--- src/rtl/ddr_arb_pkg.sv ---
// Shared types and helpers for the DDR3 read/write arbiter: FSM states, grant owner,
// and burst byte-size arithmetic.
package ddr_arb_pkg;

    typedef enum logic [2:0] {
        IDLE    = 3'd0,
        WR_REQ  = 3'd1,
        WR_BUSY = 3'd2,
        RD_REQ  = 3'd3,
        RD_BUSY = 3'd4
    } arb_state_e;

    typedef enum logic {
        GNT_WR = 1'b0,
        GNT_RD = 1'b1
    } grant_e;

    // Bytes moved by one burst of (len+1) beats of beat_bytes each.
    function automatic logic [31:0] burst_bytes(input logic [15:0] len,
                                                input logic [31:0] beat_bytes);
        return (32'(len) + 32'd1) * beat_bytes;
    endfunction

endpackage

--- src/rtl/ddr_addr_gen.sv ---
// Burst start-address pointer for one side: walks [beg_addr, end_addr] in whole bursts,
// wraps to beg_addr when the next burst would not fit, and can be held at beg_addr.
module ddr_addr_gen
    import ddr_arb_pkg::*;
#(
    parameter int AXI_DATA_WIDTH = 64,
    parameter int AXI_ADDR_WIDTH = 30,
    parameter int LEN_WIDTH      = 8
) (
    input  logic                      clk,
    input  logic                      rst,
    input  logic                      idle,
    input  logic                      clr,
    input  logic                      advance,
    input  logic [AXI_ADDR_WIDTH-1:0] beg_addr,
    input  logic [AXI_ADDR_WIDTH-1:0] end_addr,
    input  logic [LEN_WIDTH-1:0]      len,
    output logic [AXI_ADDR_WIDTH-1:0] addr,
    output logic                      wrap
);

    localparam int          AW1        = AXI_ADDR_WIDTH + 1;
    localparam logic [31:0] BEAT_BYTES = 32'(AXI_DATA_WIDTH / 8);

    logic [AW1-1:0] bytes;
    logic [AW1-1:0] nxt;
    logic [AW1-1:0] nxt_last;

    assign bytes    = AW1'(burst_bytes(16'(len), BEAT_BYTES));
    assign nxt      = {1'b0, addr} + bytes;
    assign nxt_last = nxt + bytes - AW1'(1);

    always_ff @(posedge clk) begin
        if (rst) begin
            addr <= beg_addr;
            wrap <= 1'b0;
        end else begin
            wrap <= 1'b0;
            if (advance) begin
                // A clear that arrived mid-burst lands here: restart silently, no wrap pulse.
                if (clr) begin
                    addr <= beg_addr;
                end else if (nxt_last > {1'b0, end_addr}) begin
                    addr <= beg_addr;
                    wrap <= 1'b1;
                end else begin
                    addr <= nxt[AXI_ADDR_WIDTH-1:0];
                end
            end else if (clr && idle) begin
                addr <= beg_addr;
            end
        end
    end

endmodule

--- src/rtl/ddr_rw_arbiter.sv ---
// Shares one DDR3 AXI master between the write-FIFO ingest path and the read-FIFO fetch
// path: round-robin burst grants, per-side address windows with wrap-around.
module ddr_rw_arbiter
    import ddr_arb_pkg::*;
#(
    parameter int AXI_DATA_WIDTH = 64,
    parameter int AXI_ADDR_WIDTH = 30,
    parameter int LEN_WIDTH      = 8,
    parameter int CNT_WIDTH      = 10
) (
    input  logic                      clk,
    input  logic                      rst,
    input  logic                      calib_done,
    input  logic [AXI_ADDR_WIDTH-1:0] wr_beg_addr,
    input  logic [AXI_ADDR_WIDTH-1:0] wr_end_addr,
    input  logic [LEN_WIDTH-1:0]      wr_burst_len,
    input  logic                      wr_addr_clr,
    input  logic [CNT_WIDTH-1:0]      wr_fifo_cnt,
    input  logic [AXI_ADDR_WIDTH-1:0] rd_beg_addr,
    input  logic [AXI_ADDR_WIDTH-1:0] rd_end_addr,
    input  logic [LEN_WIDTH-1:0]      rd_burst_len,
    input  logic                      rd_mem_enable,
    input  logic [CNT_WIDTH-1:0]      rd_fifo_space,
    output logic                      wr_req,
    input  logic                      wr_ack,
    input  logic                      wr_done,
    output logic [AXI_ADDR_WIDTH-1:0] wr_addr,
    output logic [LEN_WIDTH-1:0]      wr_len,
    output logic                      wr_wrap,
    output logic                      rd_req,
    input  logic                      rd_ack,
    input  logic                      rd_done,
    output logic [AXI_ADDR_WIDTH-1:0] rd_addr,
    output logic [LEN_WIDTH-1:0]      rd_len,
    output logic                      rd_wrap,
    output logic                      busy,
    output logic [2:0]                dbg_state
);

    // Handshake: *_req rises the cycle after a grant and holds, with *_addr/*_len stable,
    // until the master pulses *_ack; *_done closes the burst. Pulses outside the matching
    // state are ignored; ack+done together in *_REQ complete the burst at once.
    localparam int CW1 = CNT_WIDTH + 1;

    arb_state_e state;
    grant_e     last_grant;
    logic       wr_ok, rd_ok;
    logic       wr_adv, rd_adv;
    logic       idle;

    assign idle  = (state == IDLE);
    assign wr_ok = calib_done && !wr_addr_clr &&
                   ({1'b0, wr_fifo_cnt} >= (CW1'(wr_burst_len) + CW1'(1)));
    assign rd_ok = calib_done && rd_mem_enable &&
                   ({1'b0, rd_fifo_space} >= (CW1'(rd_burst_len) + CW1'(1)));

    assign wr_adv = wr_done && ((state == WR_BUSY) || (state == WR_REQ && wr_ack));
    assign rd_adv = rd_done && ((state == RD_BUSY) || (state == RD_REQ && rd_ack));

    assign wr_req    = (state == WR_REQ);
    assign rd_req    = (state == RD_REQ);
    assign busy      = !idle;
    assign dbg_state = state;

    always_ff @(posedge clk) begin
        if (rst) begin
            state      <= IDLE;
            last_grant <= GNT_RD;
            wr_len     <= '0;
            rd_len     <= '0;
        end else begin
            case (state)
                IDLE: begin
                    if (wr_ok && (!rd_ok || last_grant == GNT_RD)) begin
                        state      <= WR_REQ;
                        last_grant <= GNT_WR;
                        wr_len     <= wr_burst_len;
                    end else if (rd_ok) begin
                        state      <= RD_REQ;
                        last_grant <= GNT_RD;
                        rd_len     <= rd_burst_len;
                    end
                end
                WR_REQ:  if (wr_ack)  state <= wr_done ? IDLE : WR_BUSY;
                WR_BUSY: if (wr_done) state <= IDLE;
                RD_REQ:  if (rd_ack)  state <= rd_done ? IDLE : RD_BUSY;
                RD_BUSY: if (rd_done) state <= IDLE;
                default: state <= IDLE;
            endcase
        end
    end

    ddr_addr_gen #(
        .AXI_DATA_WIDTH (AXI_DATA_WIDTH),
        .AXI_ADDR_WIDTH (AXI_ADDR_WIDTH),
        .LEN_WIDTH      (LEN_WIDTH)
    ) u_wr_addr (
        .clk      (clk),
        .rst      (rst),
        .idle     (idle),
        .clr      (wr_addr_clr),
        .advance  (wr_adv),
        .beg_addr (wr_beg_addr),
        .end_addr (wr_end_addr),
        .len      (wr_len),
        .addr     (wr_addr),
        .wrap     (wr_wrap)
    );

    ddr_addr_gen #(
        .AXI_DATA_WIDTH (AXI_DATA_WIDTH),
        .AXI_ADDR_WIDTH (AXI_ADDR_WIDTH),
        .LEN_WIDTH      (LEN_WIDTH)
    ) u_rd_addr (
        .clk      (clk),
        .rst      (rst),
        .idle     (idle),
        .clr      (!rd_mem_enable),
        .advance  (rd_adv),
        .beg_addr (rd_beg_addr),
        .end_addr (rd_end_addr),
        .len      (rd_len),
        .addr     (rd_addr),
        .wrap     (rd_wrap)
    );

endmodule

--- config.mk ---
export PLATFORM = asap7
export DESIGN_NAME = ddr_rw_arbiter
export DESIGN_NICKNAME = d
export VERILOG_FILES = /design/src/rtl/ddr_arb_pkg.sv /design/src/rtl/ddr_addr_gen.sv /design/src/rtl/ddr_rw_arbiter.sv
export SDC_FILE = /design/constraint.sdc
export NUM_CORES = 1
export LEC_CHECK = 0
export CORE_UTILIZATION = 45
export CORNER = BC
export DETAILED_ROUTE_END_ITERATION = 7
export DONT_BUFFER_PORTS = 1
export REMOVE_ABC_BUFFERS = 1
export SYNTH_ARGS = -nofsm -noshare
export SYNTH_HDL_FRONTEND = slang
export SYNTH_SLANG_ARGS = --single-unit
--- constraint.sdc ---
# times in ps, capacitances in fF
create_clock -name clk -period 1310 [get_ports clk]
set_clock_uncertainty 20 [all_clocks]
set_input_delay 262 -clock clk [delete_from_list [all_inputs] [get_ports clk]]
set_output_delay 262 -clock clk [all_outputs]
set_load 5 [all_outputs]
==> run metrics, run 1 <==
CTS sink count=82; H-tree depth=3; dpl ws=471 ps; CP Cell Sequence=XOR2x2 -> INVx1 -> FAx1 -> FAx1 -> AOI211x1 -> MAJx2 -> OR2x2 -> AO21x1 -> AO21x1 -> XNOR2x2 -> OR3x1 -> NOR2x1 -> AOI211x1 -> OR5x1 -> AND4x1 -> AO21x1 -> OA211x2 -> OA31x2 -> OAI21x1 -> NOR2x1 -> OR3x1; post-synthesis cell count=1,900; Seq/Total Area, Yosys=around 11%; f_max=1190 MHz; fin util=45.7%; DRC=0; Final Power=between 0.001 and 0.0015 W; status=finished, final reports clean; vias in the first global route=15,900; Max-cap violations=0; CP required=1333 ps; die area=between 500 and 600 µm²; postcts setup bufs=0; CTS root buf=BUFx8; M3 WL=2720 µm; worst rel slew slack=between 30% and 40%; VDD IR max=~0.0023 V; final setup fails=0; Skew-Pair Late Insertion Delay=between 40 and 50 ps; flop and latch count out of synthesis=roughly 80; number of CTS-inserted buffers=9; Avg Cell Area, Syn=0.114 µm²; asr flop ratio synth=0%; CP arrival=approximately 860 ps; most common cell after layout, fill and taps aside=INVx1; IO Port Bufs=0; Core Box Area=between 400 and 500 µm²; ANT nets after route=0; Reg clk slew, reported paths=15 ps; Tmin final=837 ps; final critical-path share of the clock period=63.9%; die height=between 20 and 25 µm; initial core utilization=45.9%; largest net degree at the start of global routing=45; M4 Wirelength=532 µm; total power density per cell area=slightly below 5000 mW/mm²; P_leak=141 nW; routability cong.=0.601; slowest stage cell on the critical path=OAI21x1; critical path class=reg -> reg; WL per Instance=2.80 µm; crit start category=register; nature of the critical path endpoint=register; post_cts resized=0; Primary FF master, synth=DFFHQNx1; FF+latch area=23.9 µm²; leading area contributor after synthesis=DFFHQNx1; slowest cell delay on critical path=just under 90 ps; Post-DP HPWL=4440 µm; die width=23.9 µm; Initial DRC Count=around 480; first-pass GRT wire length=8360 µm; CTS Hold Bufs=0; antenna cells=0; RSZ-0062 raised after global routing=no; Hold Fails Final Rpt=0; Slew @ Worst Pin=213 ps; M2 Routed Length=1990 µm; Final Slew Violations=0; CP most frequent cell=AO21x1; Syn Std Cell Area=217 µm²; YS warnings=1; Cell variety after synth=52; via count=17,800; Vias/cell=9.03; Clock Tree Buf Depth=2; TNS Setup=0 ps; final wirelength=~5500 µm; GRT Resource Usage Total=11.1%; layout cell share with drive strength beyond 1=34.5%; Layout area overhead=-0.431%; worst-path fanout max=34; gr ovfl total=0; I/O pin total=249; Pre-antenna DRT Iters=4; most frequent cells in the layout=INVx1, AND2x2, XNOR2x2; synth top area cells=DFFHQNx1, XNOR2x2, AND2x2; post-synth top area share=between 10 and 15%; fillcell total=2,540; Rows=80; net count of the finished layout=1,977; Multi-input gate area=177 µm²; worst min-delay path class=reg -> reg; post-route setup slack=473 ps; CTS tree=done
-- power by group --
group          internal, W  switching [W]
logic             0.000399       0.000391
clock network    0.0000501      0.0000416
registers         0.000118      0.0000389
total             0.000566       0.000472
-- worst paths after layout --
check,start,to,slack (ps),depth (start not counted)
min,last_grant,last_grant,30,2
min reg2reg,last_grant,last_grant,30,2
max,wr_len[0],u_wr_addr.addr[19],473,21
max reg2reg,wr_len[0],u_wr_addr.addr[19],473,21
-- cell families (layout without fill, tap and decap cells) --
group / count (synthesis) / count (layout) / synth area share, %
AND/OR/NAND/NOR: 759 / 759 / 32.9
buffers and inverters: 276 / 187 / 7.41
AO/OA/AOI/OAI: 587 / 587 / 34.3
flip-flops: 82 / 82 / 11.0
XOR/XNOR: 167 / 167 / 12.4
adder cells (fa/ha/maj): 29 / 29 / 1.96
-- stage by stage --
stage / std cells / area (µm²) / hold slack, ps
after floorplan: 1793 / 208 / 27.4
after global placement: 1954 / 213 / 28.6
after detailed placement: 1955 / 213 / 28.7
after CTS: 1971 / 216 / 29.4
after global routing: 1971 / 216 / 30.3
final: 1971 / 216 / 29.7
-- sequential cells by signal (all words and copies together) (netlist names) --
| register | cells |
|---|---|
| rd_len | 8 |
| u_rd_addr.addr | 30 |
| last_grant | 1 |
| u_wr_addr.wrap | 1 |
| dbg_state | 3 |
| wr_len | 8 |
| u_rd_addr.wrap | 1 |
| u_wr_addr.addr | 30 |
-- cells in the mapped netlist (3+ instances only) --
cell type  count
AND5x1        18
NAND3x1       10
AOI21x1       42
AO221x1       65
OA221x2        3
OA22x2        14
OA21x2        62
AOI22x1       14
XNOR2x1        6
AO31x2        15
OA211x2       67
NOR3x1        15
OA31x2        13
BUFx2         84
AO21x1       135
OR3x1         90
XNOR2x2      136
BUFx4f         6
AO22x1        16
AND3x1       118
OAI21x1       43
NOR2x1        78
INVx1        168
OAI22x1        8
AOI211x1      20
DFFHQNx1      82
OR2x2         61
BUFx6f         6
AND4x1        49
AO32x1        34
OR5x1         27
AO21x2         3
AND2x2       152
XOR2x2        25
AO211x2       16
BUFx3         11
NAND2x1       96
MAJx2         23
FAx1           6
OR4x1         38
AOI221x1       9
-- metal layers --
layer	GRT usage [%]	vias to the layer above	share of wire, %
M7	0	-	0
M6	0	0	0
M5	3.89	2	5.0
M4	3.58	207	9.6
M3	22.9	1053	49
M2	23.4	9716	36
M1	-	6812	-
-- worst max-delay path: cells and delay by family, from the launching register on --
kind                       cells  cell delay (ps)
DFF                            1               78
and+or+nand+nor                7              170
AOI/OAI and AO/OA              8              317
xor gates and xnor gates       2               70
buffers and inverters          1               11
adders and majority gates      3              140
-- area by class of cell --
type,count,area share [%]
clock buffer,12,1.09
clock inverter,4,0.162
inverter,169,3.43
multi-input combinational,1542,81.9
sequential,82,11.1
tap,160,2.16
timing repair buffer,2,0.162
No activity file was read; power rests on OpenSTA's default activity.
==> run 2: changes to the inputs <==
- ABC_AREA: default -> 1
- clock period: 1310 -> 680 ps (I/O delays scaled with it)
==> run metrics, run 2 <==
status=finished, final reports clean (unchanged); CTS tree=done (unchanged); most frequent cell after synthesis=INVx1 (unchanged); via count=16,400 (was 17,800); Post-DP HPWL=4500 µm (was 4440 µm); Seq/Total Area, Yosys=10.6% (was 11.0%); first-pass GRT wire length=7980 µm (was 8360 µm); net count of the finished layout=2,305 (was 1,977); Final Slew Violations=0 (unchanged); flop and latch count out of synthesis=82 (unchanged); worst hold slack=26.5 ps (was 29.7 ps); Cell variety after synth=44 (was 52); total power density per cell area=17,900 mW/mm² (was 4810 mW/mm²); GRT Resource Usage Total=10.4% (was 11.1%); Max-cap violations=0 (unchanged); layout cell share with drive strength beyond 1=21.3% (was 34.5%); synth cell count leaders=INVx1, NAND2x1, NOR2x1 (was INVx1, AND2x2, XNOR2x2); CP arrival=671 ps (was 860 ps); Initial DRC Count=171 (was 479); YS warnings=1 (unchanged); synth top area cells=AOI21x1, NAND2x1, XOR2x2 (was DFFHQNx1, XNOR2x2, AND2x2); die height=24.4 µm (was 23.9 µm); asr flop ratio synth=0% (unchanged); critical path class=reg -> reg (unchanged); biggest regs=u_rd_addr.addr x30, u_wr_addr.addr x30 (unchanged); Reg clk slew, reported paths=16 ps (was 15 ps); slowest stage cell on the critical path=DFFHQNx1 (was OAI21x1); final setup fails=0 (unchanged); post-synth top area share=12.9% (was 11.0%); CP required=696 ps (was 1333 ps); slowest cell delay on critical path=50 ps (was 88 ps); final critical-path share of the clock period=96.5% (was 63.9%); initial core utilization=45.6% (was 45.9%); worst min-delay path class=reg -> reg (unchanged); most frequent cells in the layout=INVx1, NAND2x1, NOR2x1 (was INVx1, AND2x2, XNOR2x2); CTS sink count=82 (unchanged); Syn Std Cell Area=225 µm² (was 217 µm²); Clock Tree Buf Depth=2 (unchanged); Layout area overhead=3.90% (was -0.431%); Avg Cell Area, Syn=0.106 µm² (was 0.114 µm²); I/O pin total=249 (unchanged); CP most frequent cell=AOI21x1 (was AO21x1); Core Box Area=494 µm² (was 472 µm²); Primary FF master, synth=DFFHQNx1 (unchanged); antenna cells=0 (unchanged); die width=24.4 µm (was 23.9 µm); DRC=0 (unchanged); P_leak=149 nW (was 141 nW); largest net degree at the start of global routing=49 (was 45); Vias/cell=7.13 (was 9.03); WL per Instance=2.21 µm (was 2.80 µm); worst rel slew slack=33.9% (was 33.4%); IO Port Bufs=0 (unchanged); f_max=1520 MHz (was 1190 MHz); worst-path fanout max=7 (was 34); Post-Layout Cell Count=2,303 (was 1,971); area post-placement=230 µm² (was 213 µm²); ANT nets after route=0 (unchanged); CTS root buf=BUFx8 (unchanged); post-synthesis cell count=2,115 (was 1,900); Tmin final=656 ps (was 837 ps); routability cong.=0.578 (was 0.601); final instance area=234 µm² (was 216 µm²); gr ovfl total=0 (unchanged); crit start category=register (unchanged); number of CTS-inserted buffers=9 (unchanged); dpl cells=2,273 (was 1,955); VDD IR max=0.00437 V (was 0.00226 V); leading area contributor after synthesis=AOI21x1 (was DFFHQNx1); Skew-Pair Late Insertion Delay=46 ps (about the same); H-tree depth=3 (unchanged); fin util=47.4% (was 45.7%); Pre-antenna DRT Iters=4 (unchanged); nature of the critical path endpoint=register (unchanged); final wirelength=5090 µm (was 5520 µm); most common cell after layout, fill and taps aside=INVx1 (unchanged); Rows=82 (was 80); die area=594 µm² (was 574 µm²); vias in the first global route=15,900 (about the same); Slew @ Worst Pin=212 ps (was 213 ps); Hold Fails Final Rpt=0 (unchanged)
## run 2: cell types whose count changed after synthesis, moves of 88 or more
cell,change
NAND2x1,+226
AOI21x1,+207
NOR2x1,+189
OAI21x1,+172
INVx1,+171
XOR2x2,+142
XNOR2x2,-120
OR3x1,-88
## run 2: logic make-up (layout without fill, tap and decap cells)
group           count (synthesis)  after routing  share of synthesized area (%)
compound gates                586            586                           29.9
xor+xnor                      185            185                           13.2
fa+ha+maj                      15             15                           1.07
buf+inv                       396            419                           8.56
flops                          82             82                           10.6
simple gates                  851            852                           36.6
## run 2: final cells by class
cell class,count,area (µm²)
Sequential cell,82,23.9
Clock buffer,12,2.27
Timing Repair Buffer,45,4.17
Fill cell,2719,260
Tap cell,164,4.78
Multi-Input combinational cell,1638,182
Clock inverter,4,0.671
Inverter,358,16.0
## run 2: critical path, delay by kind of cell (launching register included)
kind	cells	cell delay [ps]
and+or+nand+nor	13	196
AOI/OAI and AO/OA	10	177
xor gates and xnor gates	2	68
adders and majority gates	2	65
buffers and inverters	3	54
DFF	1	50
## run 2: worst paths after layout
| check | startpoint | endpoint | slack [ps] | cells past startpoint |
|---|---|---|---|---|
| setup / recovery | rd_len[1] | u_rd_addr.addr[15] | 24 | 30 |
| hold / removal | u_wr_addr.addr[11] | u_wr_addr.addr[11] | 26 | 2 |
| setup reg to reg | rd_len[1] | u_rd_addr.addr[15] | 24 | 30 |
| hold reg to reg | u_wr_addr.addr[11] | u_wr_addr.addr[11] | 26 | 2 |
## run 2: through the flow
step                      power (W)  worst slack, ps  TNS [ps]
after floorplan             0.00370             7.08         0
after global placement      0.00398             21.2         0
after detailed placement    0.00401             8.67         0
after CTS                   0.00419             8.96         0
after global routing        0.00437           -0.940     -3.57
final                       0.00418             24.1         0
## run 2: power breakdown
group	switching, W	internal (W)	leakage (nW)	total [W]
clock	0.0000834	0.0000950	2.44	0.000178
sequential	0.0000881	0.000292	12.6	0.000380
combinational	0.00217	0.00145	134	0.00362
## run 2: what timing repair did
action                                  CTS  global route
hold buffers                              0             0
setup buffers                             0            13
gates resized for setup                   0             1
endpoints found under the setup margin    0            35
## run 2: metal layers
metal / GRT usage, % / wire (µm) / vias up
M7: 0 / 0 / -
M6: 0 / 0 / 0
M5: 3.24 / 258 / 0
M4: 4.29 / 513 / 186
M3: 22.3 / 2550 / 712
M2: 20.9 / 1770 / 8750
M1: - / - / 6776
==> run 3: changes to the inputs <==
- clock period: 680 -> 840 ps (I/O delays scaled with it)
==> run metrics, run 3 (synthesis results as in run 2) <==
nature of the critical path endpoint=register (unchanged); final setup fails=0 (unchanged); VDD IR max=0.00355 V (was 0.00437 V); CP required=854 ps (was 696 ps); vias in the first global route=15,500 (was 15,900); via count=16,300 (was 16,400); slowest cell delay on critical path=46 ps (was 50 ps); CTS sink count=82 (unchanged); final critical-path share of the clock period=86.4% (was 96.5%); CP arrival=740 ps (was 671 ps); CTS tree=done (unchanged); P_sw=0.00188 W (was 0.00234 W); CTS root buf=BUFx8 (unchanged); status=finished, final reports clean (unchanged); gr ovfl total=0 (unchanged); Core Box Area=494 µm² (unchanged); Clock Tree Buf Depth=2 (unchanged); Int Power=0.00147 W (was 0.00184 W); DRC=0 (unchanged); Final Slew Violations=0 (unchanged); Clock Power Share=4.4% (was 4.3%); Vias/cell=7.20 (was 7.13); P_leak=145 nW (was 149 nW); Skew-Pair Late Insertion Delay=45 ps (was 46 ps); ANT nets after route=0 (unchanged); TNS Setup=0 ps (unchanged); postcts setup bufs=0 (unchanged); Max-cap violations=0 (unchanged); Reg clk slew, reported paths=15 ps (was 16 ps); Hold Fails Final Rpt=0 (unchanged); delay-heaviest family, CP=simple AND/OR/NAND/NOR gates (unchanged); Initial DRC Count=136 (was 171); final wirelength=5030 µm (was 5090 µm); fillcell total=2,652 (was 2,719); H-tree depth=3 (unchanged); dpl cells=2,247 (was 2,273); die width=24.4 µm (unchanged); Critical path buffers and inverters=4 (was 3); largest net degree at the start of global routing=49 (unchanged); post_cts resized=0 (unchanged); biggest regs=u_rd_addr.addr x30, u_wr_addr.addr x30 (unchanged); Post-Layout Cell Count=2,263 (was 2,303); IO Port Bufs=0 (unchanged); routability cong.=0.593 (was 0.578); worst rel slew slack=53.7% (was 33.9%); Rows=82 (unchanged); layout cell share with drive strength beyond 1=19.8% (was 21.3%); I/O pin total=249 (unchanged); Slew @ Worst Pin=148 ps (was 212 ps); switching share of power=56.1% (was 56.0%); die area=594 µm² (unchanged); total power density per cell area=14,600 mW/mm² (was 17,900 mW/mm²); RSZ-0062 raised after global routing=no; first-pass GRT wire length=7870 µm (was 7980 µm); die height=24.4 µm (unchanged); most frequent cells in the layout=INVx1, NAND2x1, NOR2x1 (unchanged); Tmin final=725 ps (was 656 ps); CP most frequent cell=AOI21x1 (unchanged); Post-DP HPWL=4420 µm (was 4500 µm); slowest stage cell on the critical path=DFFHQNx1 (unchanged); critical path class=reg -> reg (unchanged); net count of the finished layout=2,265 (was 2,305); f_max=1380 MHz (was 1520 MHz); number of CTS-inserted buffers=9 (unchanged); worst min-delay path class=reg -> reg (unchanged); GRT Resource Usage Total=10.4% (about the same); Sequential Power Share=9.2% (was 9.1%); worst-path fanout max=23 (was 7); WL per Instance=2.22 µm (was 2.21 µm); Logic pwr share=86.5% (was 86.6%); CTS Hold Bufs=0 (unchanged); most common cell after layout, fill and taps aside=INVx1 (unchanged); crit start category=register (unchanged); Pre-antenna DRT Iters=6 (was 4); Layout area overhead=2.16% (was 3.90%); antenna cells=0 (unchanged); initial core utilization=45.6% (unchanged)
[run 3: changes by cell type in the layout (fill, tap and decap cells not counted), sizes merged]
cell / previous run / this run
BUF: 57 / 19
CKINVDC: 1 / 0
NAND2: 336 / 335
[run 3: path summary, 6_finish.rpt]
check / cells past startpoint / start / to / slack (ps)
setup / recovery: 31 / u_rd_addr.addr[3] / u_rd_addr.addr[28] / 115
setup reg to reg: 31 / u_rd_addr.addr[3] / u_rd_addr.addr[28] / 115
hold reg to reg: 2 / u_wr_addr.addr[11] / u_wr_addr.addr[11] / 26
hold / removal: 2 / u_wr_addr.addr[11] / u_wr_addr.addr[11] / 26
[run 3: power by group through the flow]
stage / sequential, W / combinational (W) / clock, W
CTS: 0.000308 / 0.00292 / 0.000149
finish: 0.000308 / 0.00290 / 0.000146
detailed placement: 0.000313 / 0.00291 / 0
floorplan: 0.000304 / 0.00269 / 0
global placement: 0.000313 / 0.00289 / 0
global route: 0.000312 / 0.00304 / 0.000154
[run 3: worst min-delay path: stages (launching register included)]
cell	delay, ps
DFFHQNx1	37
AND2x2	16
AOI21x1	5
[run 3: routing by layer]
| metal | global-route usage, % | wire length (µm) | vias to the layer above | share of wire [%] |
|---|---|---|---|---|
| M3 | 22.0 | 2520 | 694 | 50 |
| M2 | 20.7 | 1760 | 8725 | 35 |
| M7 | 0 | 0 | - | 0 |
| M1 | - | - | 6696 | - |
| M4 | 4.18 | 489 | 174 | 9.7 |
| M6 | 0 | 0 | 0 | 0 |
| M5 | 3.41 | 263 | 0 | 5.2 |
[run 3: per-stage QoR]
stage	area (µm²)	power, W	utilization (%)	setup WS, ps	hold WS [ps]
2_1_floorplan	222	0.00300	-	167	24.4
3_3_place_gp	227	0.00320	46.0	127	25.8
3_5_place_dp	227	0.00322	46.0	116	25.5
4_1_cts	230	0.00337	46.6	113	26.3
5_1_grt	230	0.00351	46.6	79.8	27.7
6_report	230	0.00336	46.6	115	26.1
[run 3: area by class of cell]
type	instances	area, µm²	area share [%]
repair buffers	6	0.525	0.228
well taps	164	4.78	2.08
clock buffers	13	2.48	1.08
inverters	358	16.0	6.95
flip-flops and latches	82	23.9	10.4
multi-input cells	1637	182	79.1
clock inverters	3	0.306	0.133
